File: src/rtl/seq_transmitter.sv
// Serial bit-pattern transmitter: shifts a latched pattern out MSB-first with
// a repeat count, an optional idle gap between repetitions, and start/busy/done/err handshaking.
module seq_transmitter #(
  parameter int MAX_LEN = 8,
  parameter int LEN_W   = 4,
  parameter int REP_W   = 4,
  parameter int GAP_W   = 4
) (
  input  logic               clk,
  input  logic               i_reset,
  input  logic               i_start,
  input  logic [MAX_LEN-1:0] i_pattern,
  input  logic [LEN_W-1:0]   i_len,
  input  logic [REP_W-1:0]   i_repeat,
  input  logic [GAP_W-1:0]   i_gap,
  output logic               o_out,
  output logic               o_valid,
  output logic               o_busy,
  output logic               o_done,
  output logic               o_err
);

  localparam int BIT_W = (MAX_LEN > 1) ? $clog2(MAX_LEN) : 1;
  localparam logic [LEN_W-1:0] LEN_ONE = LEN_W'(1);
  localparam logic [REP_W-1:0] REP_ONE = REP_W'(1);
  localparam logic [GAP_W-1:0] GAP_ONE = GAP_W'(1);
  localparam logic [BIT_W-1:0] BIT_ONE = BIT_W'(1);

  typedef enum logic [1:0] {S_IDLE, S_SHIFT, S_GAP} state_t;

  state_t             r_state;
  state_t             w_next;
  logic [MAX_LEN-1:0] r_pattern;
  logic [LEN_W-1:0]   r_len;
  logic [REP_W-1:0]   r_rep;
  logic [GAP_W-1:0]   r_gap;
  logic [GAP_W-1:0]   r_gap_cnt;
  logic [BIT_W-1:0]   r_bit;
  logic               r_done;
  logic               r_err;

  logic w_len_ok, w_accept, w_reject, w_last_bit, w_reps_left, w_gap_end;

  assign w_len_ok    = (i_len != '0) && (i_len <= LEN_W'(MAX_LEN));
  assign w_accept    = (r_state == S_IDLE) && i_start && w_len_ok;
  assign w_reject    = (r_state == S_IDLE) && i_start && !w_len_ok;
  assign w_last_bit  = (r_bit == '0);
  assign w_reps_left = (r_rep != '0);
  assign w_gap_end   = (r_gap_cnt == '0);

  // NOTE: sequential state uses non-blocking (<=) so every register samples pre-edge values.
  always_ff @(posedge clk) begin
    if (i_reset) r_state <= S_IDLE;
    else         r_state <= w_next;
  end

  // NOTE: default assignment first so no path through the comb block infers a latch.
  always_comb begin
    w_next = r_state;
    case (r_state)
      S_IDLE:  if (w_accept) w_next = S_SHIFT;
      S_SHIFT: begin
        if (w_last_bit) begin
          if (!w_reps_left)     w_next = S_IDLE;
          else if (r_gap != '0) w_next = S_GAP;
        end
      end
      S_GAP:   if (w_gap_end) w_next = S_SHIFT;
      default: w_next = S_IDLE;
    endcase
  end

  // Datapath: latched request, bit/repeat/gap counters and the registered pulses.
  always_ff @(posedge clk) begin
    if (i_reset) begin
      r_pattern <= '0;
      r_len     <= '0;
      r_rep     <= '0;
      r_gap     <= '0;
      r_gap_cnt <= '0;
      r_bit     <= '0;
      r_done    <= 1'b0;
      r_err     <= 1'b0;
    end else begin
      r_done <= 1'b0;
      r_err  <= w_reject;
      case (r_state)
        S_IDLE: begin
          if (w_accept) begin
            r_pattern <= i_pattern;
            r_len     <= i_len;
            r_rep     <= i_repeat;
            r_gap     <= i_gap;
            r_bit     <= BIT_W'(i_len - LEN_ONE);
          end
        end
        S_SHIFT: begin
          if (w_last_bit) begin
            if (w_reps_left) begin
              // Reload for the next repetition; the gap counter is ignored when gap is 0.
              r_rep     <= r_rep - REP_ONE;
              r_bit     <= BIT_W'(r_len - LEN_ONE);
              r_gap_cnt <= r_gap - GAP_ONE;
            end else begin
              r_done <= 1'b1;
            end
          end else begin
            r_bit <= r_bit - BIT_ONE;
          end
        end
        S_GAP: begin
          if (!w_gap_end) r_gap_cnt <= r_gap_cnt - GAP_ONE;
        end
        default: ;
      endcase
    end
  end

  always_comb begin
    o_out   = 1'b0;
    o_valid = 1'b0;
    o_busy  = 1'b0;
    case (r_state)
      S_SHIFT: begin
        o_out   = r_pattern[r_bit];
        o_valid = 1'b1;
        o_busy  = 1'b1;
      end
      S_GAP:   o_busy = 1'b1;
      default: ;
    endcase
  end

  assign o_done = r_done;
  assign o_err  = r_err;

endmodule

File: config.mk
export PLATFORM = ihp-sg13g2
export DESIGN_NAME = seq_transmitter
export DESIGN_NICKNAME = d
export VERILOG_FILES = /design/src/rtl/seq_transmitter.sv
export SDC_FILE = /design/constraint.sdc
export NUM_CORES = 1
export LEC_CHECK = 0
export BUFFER_PORTS_ARGS = -buffer_cell sg13g2_buf_2
export CAP_MARGIN = 5
export CORE_MARGIN = 24
export CORE_UTILIZATION = 25
export CTS_CLUSTER_SIZE = 7
export DETAILED_ROUTE_END_ITERATION = 12
export GPL_TIMING_DRIVEN = 0
export SYNTH_ARGS = -nofsm -noshare
export SYNTH_HDL_FRONTEND = slang
export SYNTH_SLANG_ARGS = --single-unit
File: constraint.sdc
create_clock -name clk -period 1.2 [get_ports clk]
set_input_delay 0.24 -clock clk [delete_from_list [all_inputs] [get_ports clk]]
set_output_delay 0.24 -clock clk [all_outputs]
set_load 0.05 [all_outputs]
==> out/qor.csv, run 1 <==
stage;metric;value;unit
worst_setup_path;Worst Path Class, Setup;flop to primary output;
finish;area grow syn2layout;28.1;%
detailed_routing;DR WL Metal4;291;um
global_route;Metal3 usage;6.34;%
global_route;Metal4 usage;0.0859;%
power;Power Density;590;nW/um2
power;maximum vdd drop;5330;uV
outcome;status;finished, final reports clean;
sta;count of final hold-check violations;0;
global_route;GRT Resource Usage Total;3.57;%
die;Die Wd;163;um
flow_run;max-cap viol count;0;
clocking;CTS clk-pin slew, worst paths;0.04;ns
die;# IOs;28;
global_route;GRT overflow;0;
global_route;number of global-route vias before repair;1670;
finish;most frequent cells in the layout;tiehi (30), nand2_1 (29), dfrbpq_1 (28), o21ai_1 (27), buf_2 (27);
synth;total number of yosys warnings;1;
die;area of the core;12600;um2
finish;# fillers;852;
sta;Hold Slack;0.175;ns
sta;Slew Limit Fails;0;
placed_design;Buffers on Ports;27;
detailed_routing;Starting DRT DRC Count;108;
finish;design area;4220;um2
clocking;Clock Sinks;30;
worst_setup_path;Worst Setup EP;o_out;
clocking;CTS tree;built;
synth;Distinct cells, synth;33;
clocking;Root Driver;buf_4;
worst_setup_path;RR Startpoint;r_state[0];
synth;Avg Inst Size Synth;15.7;um2
clocking;# hold bufs at CTS;0;
worst_setup_path;CP Launch Point;r_bit[0];
finish;leading cell type in the layout, fill and taps excluded;tiehi;
power;Pwr Total;2490;uW
synth;Seq cells post-synth;30;
power;net load switching power;539;uW
sta;pins over their fanout limit;0;
worst_setup_path;Worst EP required;0.96;ns
sta;setup ws final;0.00544;ns
die;die area;26500;um2
power;combinational group share of total power;18.8;%
worst_setup_path;crit path DAT;0.95;ns
global_route;first-pass GRT wire length;10200;um
sta;Clock Skew;0.00785;ns
worst_setup_path;R2R depth;9;
detailed_routing;Routed WL per cell;22.4;um
power;Sw Ratio;21.7;%
placed_design;routability cong.;0.481;
finish;share of cells above drive strength 1;27.2;%
die;die height;163;um
worst_setup_path;CP Launch Type;flop;
detailed_routing;Vias/cell;5.61;
sta;Final period util;99.5;%
finish;FF/Latch Area;1470;um2
worst_setup_path;crit path max fanout;5;
clocking;Max Buffers Root-to-Sink;2;
worst_setup_path;CP Capture Type;primary output;
sta;Max Clock Freq;0.837;GHz
synth;Syn Std Cell Area;3290;um2
global_route;initial antenna violation count;0;
power;Power Internal;1950;uW
worst_setup_path;RR Endpoint;r_rep[0];
power;part of the power in registers;60.0;%
sta;RSZ-0062 raised after global routing;yes;
synth;Mapped Cells;210;
worst_setup_path;flop2flop setup slack;0.03;ns
global_route;Metal2 Use GR;8.04;%
power;Clk network pwr share;21.2;%
clocking;Num CTS Buffers;9;
finish;Net count, final;325;
detailed_routing;# DRC;0;
power;LEAKAGE;0.537;uW
global_route;largest net degree at the start of global routing;9;
sta;fin crit period;1.19;ns
die;num rows;29;
sta;Max-slew headroom;89.0;%
global_route;Top Usage Layer GRT;Metal2;
clocking;worst skew pair latency;0.23;ns
worst_hold_path;HP Class;input pin to flop;
detailed_routing;antenna-violating nets left;0;
die;# Taps;0;
sta;final setup violation count;0;
clocking;H-Tree Depth;3;
finish;# diodes;0;
placed_design;DP HPWL;5070;um
detailed_routing;Detailed Routing Iterations Pass 1;4;
sta;Slew @ Worst Pin;0.276;ns
detailed_routing;Metal3 WL;3240;um
finish;Multi-input gate area;1660;um2
detailed_routing;Routed WL;6770;um
die;starting density of the core;26.2;%
placed_design;Post-DP Area;3810;um2
detailed_routing;total number of vias;1695;
synth;post-synthesis sequential area ratio;44.6;%
detailed_routing;Metal2 wire length;3240;um
placed_design;pre-CTS setup slack;-0.482;ns
sta;setup_tns;0;ns
[cells by family after synthesis]
family          count (synthesis)  synth area share (%)
other cells                     1                 0.220
flops                          30                  44.6
mux                             3                  2.86
simple gates                   91                  25.2
compound gates                 63                  19.5
xor+xnor                        5                  2.20
buf+inv                        17                  5.34
[flip-flops by register name (all words and copies together), names as in the netlist]
register	flops
o_done	1
r_gap	4
r_len	3
r_state	2
r_rep	4
o_err	1
r_bit	3
r_gap_cnt	4
r_pattern	8
[per-stage QoR]
| stage | utilization [%] | instances |
|---|---|---|
| after global placement | 29.8 | 266 |
| after floorplan | - | 239 |
| after detailed placement | 30.3 | 274 |
| after global routing | 33.6 | 302 |
| final | 33.6 | 302 |
| after CTS | 32.4 | 287 |
[cell type report]
type	instances	share of cell area (%)
Timing Repair Buffer	54	12.7
Sequential cell	30	34.9
Clock inverter	2	0.258
Clock buffer	9	3.10
Tie cell	30	5.16
Buffer	8	3.61
Inverter	7	0.903
Multi-Input combinational cell	162	39.3
[Yosys cell counts]
master / instances / area (um2)
a21oi_1: 22 / 200
nand3b_1: 1 / 12.7
buf_16: 1 / 45.4
xor2_1: 3 / 43.5
nor4_1: 1 / 10.9
nor2_1: 12 / 87.1
o21ai_1: 27 / 245
nor2b_1: 3 / 27.2
a21oi_2: 11 / 160
inv_1: 7 / 38.1
nand2b_2: 1 / 14.5
buf_2: 2 / 18.1
nor3_2: 1 / 16.3
a221oi_1: 1 / 14.5
nor2_2: 1 / 10.9
nand2b_1: 4 / 36.3
and2_1: 4 / 36.3
or2_1: 5 / 45.4
buf_1: 5 / 36.3
nor3_1: 7 / 63.5
tiehi: 1 / 7.26
nor4_2: 3 / 65.3
buf_4: 1 / 14.5
buf_8: 1 / 23.6
nand3_1: 6 / 54.4
mux4_1: 2 / 76.2
a21o_1: 2 / 25.4
mux2_1: 1 / 18.1
nand2_2: 11 / 120
nand2_1: 30 / 218
or3_1: 1 / 12.7
xnor2_1: 2 / 29.0
dfrbpq_1: 30 / 1470
[metal layers]
metal,part of all wire (%),vias to the layer above
Metal5,0,-
Metal4,4.3,0
Metal3,48,54
Metal2,48,744
Metal1,-,897
[critical path, stage by stage, from the launching register on]
cell and delay [ns]:
dfrbpq_2 0.24, mux4_1 0.25, nand2_1 0.05, a21oi_2 0.08
buf_8 0.10
[worst min-delay path by stage]
stage	start	end	slack (ns)	cells past startpoint
final	i_gap[3]	r_gap[3]	0.18	3
after global routing	i_pattern[2]	r_pattern[2]	0.16	3
after CTS	i_gap[3]	r_gap[3]	0.17	3
after detailed placement	r_pattern[0]	r_pattern[0]	0.30	2
after global placement	r_pattern[0]	r_pattern[0]	0.29	2
after floorplan	r_pattern[1]	r_pattern[1]	0.28	2
[power groups by stage]
stage	registers, uW	clock network, uW	logic [uW]
4_1_cts	1490	544	442
3_3_place_gp	1500	0	389
3_5_place_dp	1500	0	406
5_1_grt	1500	589	512
6_report	1490	527	468
2_1_floorplan	1490	0	296
[what timing repair did]
| action | CTS | global route |
|---|---|---|
| pin swaps | 2 | 10 |
| endpoints found under the setup margin | 23 | 23 |
| setup buffers | 3 | 16 |
| gates resized for setup | 19 | 10 |
No activity file was read; power rests on OpenSTA's default activity.
==> run 2: changes to the inputs <==
--- a/config.mk
+++ b/config.mk
@@ -12,6 +12,7 @@
 export CTS_CLUSTER_SIZE = 7
 export DETAILED_ROUTE_END_ITERATION = 12
 export GPL_TIMING_DRIVEN = 0
+export MAX_ROUTING_LAYER = Metal4
 export SYNTH_ARGS = -nofsm -noshare
 export SYNTH_HDL_FRONTEND = slang
 export SYNTH_SLANG_ARGS = --single-unit
==> run 2 against run 1 <==
Effect of this change:
- final area did not move
- critical endpoint unchanged
- worst hold slack improved by 0.0032 ns
- non-clock buffer count did not move
- sequential power barely moved
- largest power group unchanged
- combinational power barely moved
- die area did not move
==> out/qor.csv, run 2 (synthesis gave the netlist of run 1 again) <==
stage;metric;value;unit;change
outcome;status;finished, final reports clean;;
worst_hold_path;Hold Crit Depth;3;;unchanged
worst_setup_path;CP Launch Type;flop;;
die;area of the core;12600;um2;unchanged
finish;# diodes;0;;unchanged
detailed_routing;Vias/cell;5.53;;-1.5%
sta;Slew @ Worst Pin;0.263;ns;-0.0131 ns
worst_setup_path;crit path DAT;0.95;ns;about the same
power;Power Internal;1950;uW;about the same
detailed_routing;Routed WL per cell;22.4;um;+0.12%
power;maximum vdd drop;5320;uV;about the same
finish;most frequent cells in the layout;tiehi (30), nand2_1 (29), dfrbpq_1 (28), o21ai_1 (27), buf_2 (27);;
sta;setup_tns;0;ns;unchanged
power;part of the power in registers;60.1;%;about the same
placed_design;Post-DP Area;3810;um2;unchanged
detailed_routing;total number of vias;1670;;-1.5%
sta;final setup violation count;0;;unchanged
worst_hold_path;min-delay src;i_gap[3];;
power;combinational group share of total power;18.8;%;about the same
sta;Slew Limit Fails;0;;unchanged
detailed_routing;Detailed Routing Iterations Pass 1;4;;unchanged
finish;Net count, final;325;;unchanged
die;Die Wd;163;um;unchanged
flow_run;max-cap viol count;0;;unchanged
power;LEAKAGE;0.537;uW;unchanged
worst_setup_path;R2R depth;9;;unchanged
global_route;GRT Resource Usage Total;4.96;%;+1.4 points
clocking;worst skew pair latency;0.23;ns;about the same
global_route;number of global-route vias before repair;1674;;+0.24%
power;Power Density;590;nW/um2;about the same
worst_setup_path;CP Launch Point;r_bit[0];;
die;die area;26500;um2;unchanged
clocking;CTS clk-pin slew, worst paths;0.04;ns;about the same
die;# IOs;28;;unchanged
clocking;Root Driver;buf_4;;
power;Pwr Total;2490;uW;about the same
worst_setup_path;RR Startpoint;r_state[0];;
sta;fin crit period;1.19;ns;-0.000885 ns
worst_setup_path;Worst Path Class, Setup;flop to primary output;;
power;net load switching power;538;uW;-0.33%
finish;share of cells above drive strength 1;27.2;%;unchanged
finish;post-route insts no fill;302;;unchanged
global_route;first-pass GRT wire length;10200;um;about the same
finish;area grow syn2layout;28.1;%;unchanged
power;Sw Ratio;21.6;%;-0.057 points
worst_setup_path;crit path max fanout;5;;unchanged
placed_design;Buffers on Ports;27;;unchanged
global_route;initial antenna violation count;0;;unchanged
sta;RSZ-0062 raised after global routing;yes;;
detailed_routing;Routed WL;6780;um;+0.12%
sta;Hold Slack;0.178;ns;+0.00321 ns
sta;count of final hold-check violations;0;;unchanged
worst_setup_path;Worst EP required;0.96;ns;about the same
worst_setup_path;CP Capture Type;primary output;;
finish;max reg flops;8;;unchanged
sta;Final period util;99.5;%;about the same
placed_design;Inst Count DP;274;;unchanged
worst_hold_path;HP Class;input pin to flop;;
sta;Max-slew headroom;89.5;%;+0.52 points
sta;Max Clock Freq;0.838;GHz;about the same
finish;design area;4220;um2;unchanged
finish;Top reg by flops;r_pattern;;
clocking;Max Buffers Root-to-Sink;2;;unchanged
sta;pins over their fanout limit;0;;unchanged
die;starting density of the core;26.2;%;unchanged
clocking;CTS tree;built;;
clocking;Clock Sinks;30;;unchanged
die;num rows;29;;unchanged
global_route;largest net degree at the start of global routing;9;;unchanged
clocking;H-Tree Depth;3;;unchanged
finish;leading cell type in the layout, fill and taps excluded;tiehi;;
global_route;GRT overflow;0;;unchanged
placed_design;routability cong.;0.591;;+23%
die;die height;163;um;unchanged
placed_design;DP HPWL;5070;um;unchanged
clocking;Num CTS Buffers;9;;unchanged
die;# Taps;0;;unchanged
detailed_routing;antenna-violating nets left;0;;unchanged
detailed_routing;# DRC;0;;unchanged
detailed_routing;Starting DRT DRC Count;106;;-1.9%
power;Clk network pwr share;21.1;%;about the same
sta;Clock Skew;0.00720;ns;-0.000644 ns
run 2: power groups by stage:
stage / clock [uW] / sequential, uW / combinational (uW)
global placement: 0 / 1500 / 389
finish: 525 / 1490 / 469
floorplan: 0 / 1490 / 296
global route: 589 / 1500 / 512
CTS: 544 / 1490 / 442
detailed placement: 0 / 1500 / 406
run 2: path summary, 6_finish.rpt:
| kind | to | slack (ns) |
|---|---|---|
| setup / recovery | o_out | 0.006 |
| hold / removal | r_gap[3] | 0.18 |
| hold reg to reg | r_pattern[0] | 0.30 |
| setup reg to reg | r_rep[0] | 0.03 |
run 2: per-stage QoR:
step	setup WS, ns	utilization [%]
floorplan	0.0683	-
global placement	-0.176	29.8
detailed placement	-0.482	30.3
CTS	-0.0461	32.4
global route	-0.0847	33.6
finish	0.00633	33.6
run 2: critical path: stages, from the launching register on:
cell and delay (ns):
dfrbpq_2 0.24, mux4_1 0.25, nand2_1 0.05, a21oi_2 0.08, buf_8 0.10
run 2: per-layer routing:
layer	vias to the layer above	wire [um]	track usage, %
Metal1	898	-	-
Metal2	729	3290	8.06
Metal3	43	3240	6.33
Metal4	0	246	0.0859
Metal5	-	0	-
run 2: layout make-up:
type / instances / area, um2
Tie cell: 30 / 218
Timing Repair Buffer: 54 / 537
Clock inverter: 2 / 10.9
Clock buffer: 9 / 131
Sequential cell: 30 / 1470
Fill cell: 852 / 8360
Buffer: 8 / 152
Inverter: 7 / 38.1
Multi-Input combinational cell: 162 / 1660
run 2: repair_timing:
| item | CTS | global route |
|---|---|---|
| hold buffers | 0 | 0 |
| setup buffers | 3 | 16 |
| gates cloned | 0 | 0 |
| pin swaps | 2 | 10 |
| resized for setup | 19 | 10 |
| setup endpoints to repair | 23 | 23 |
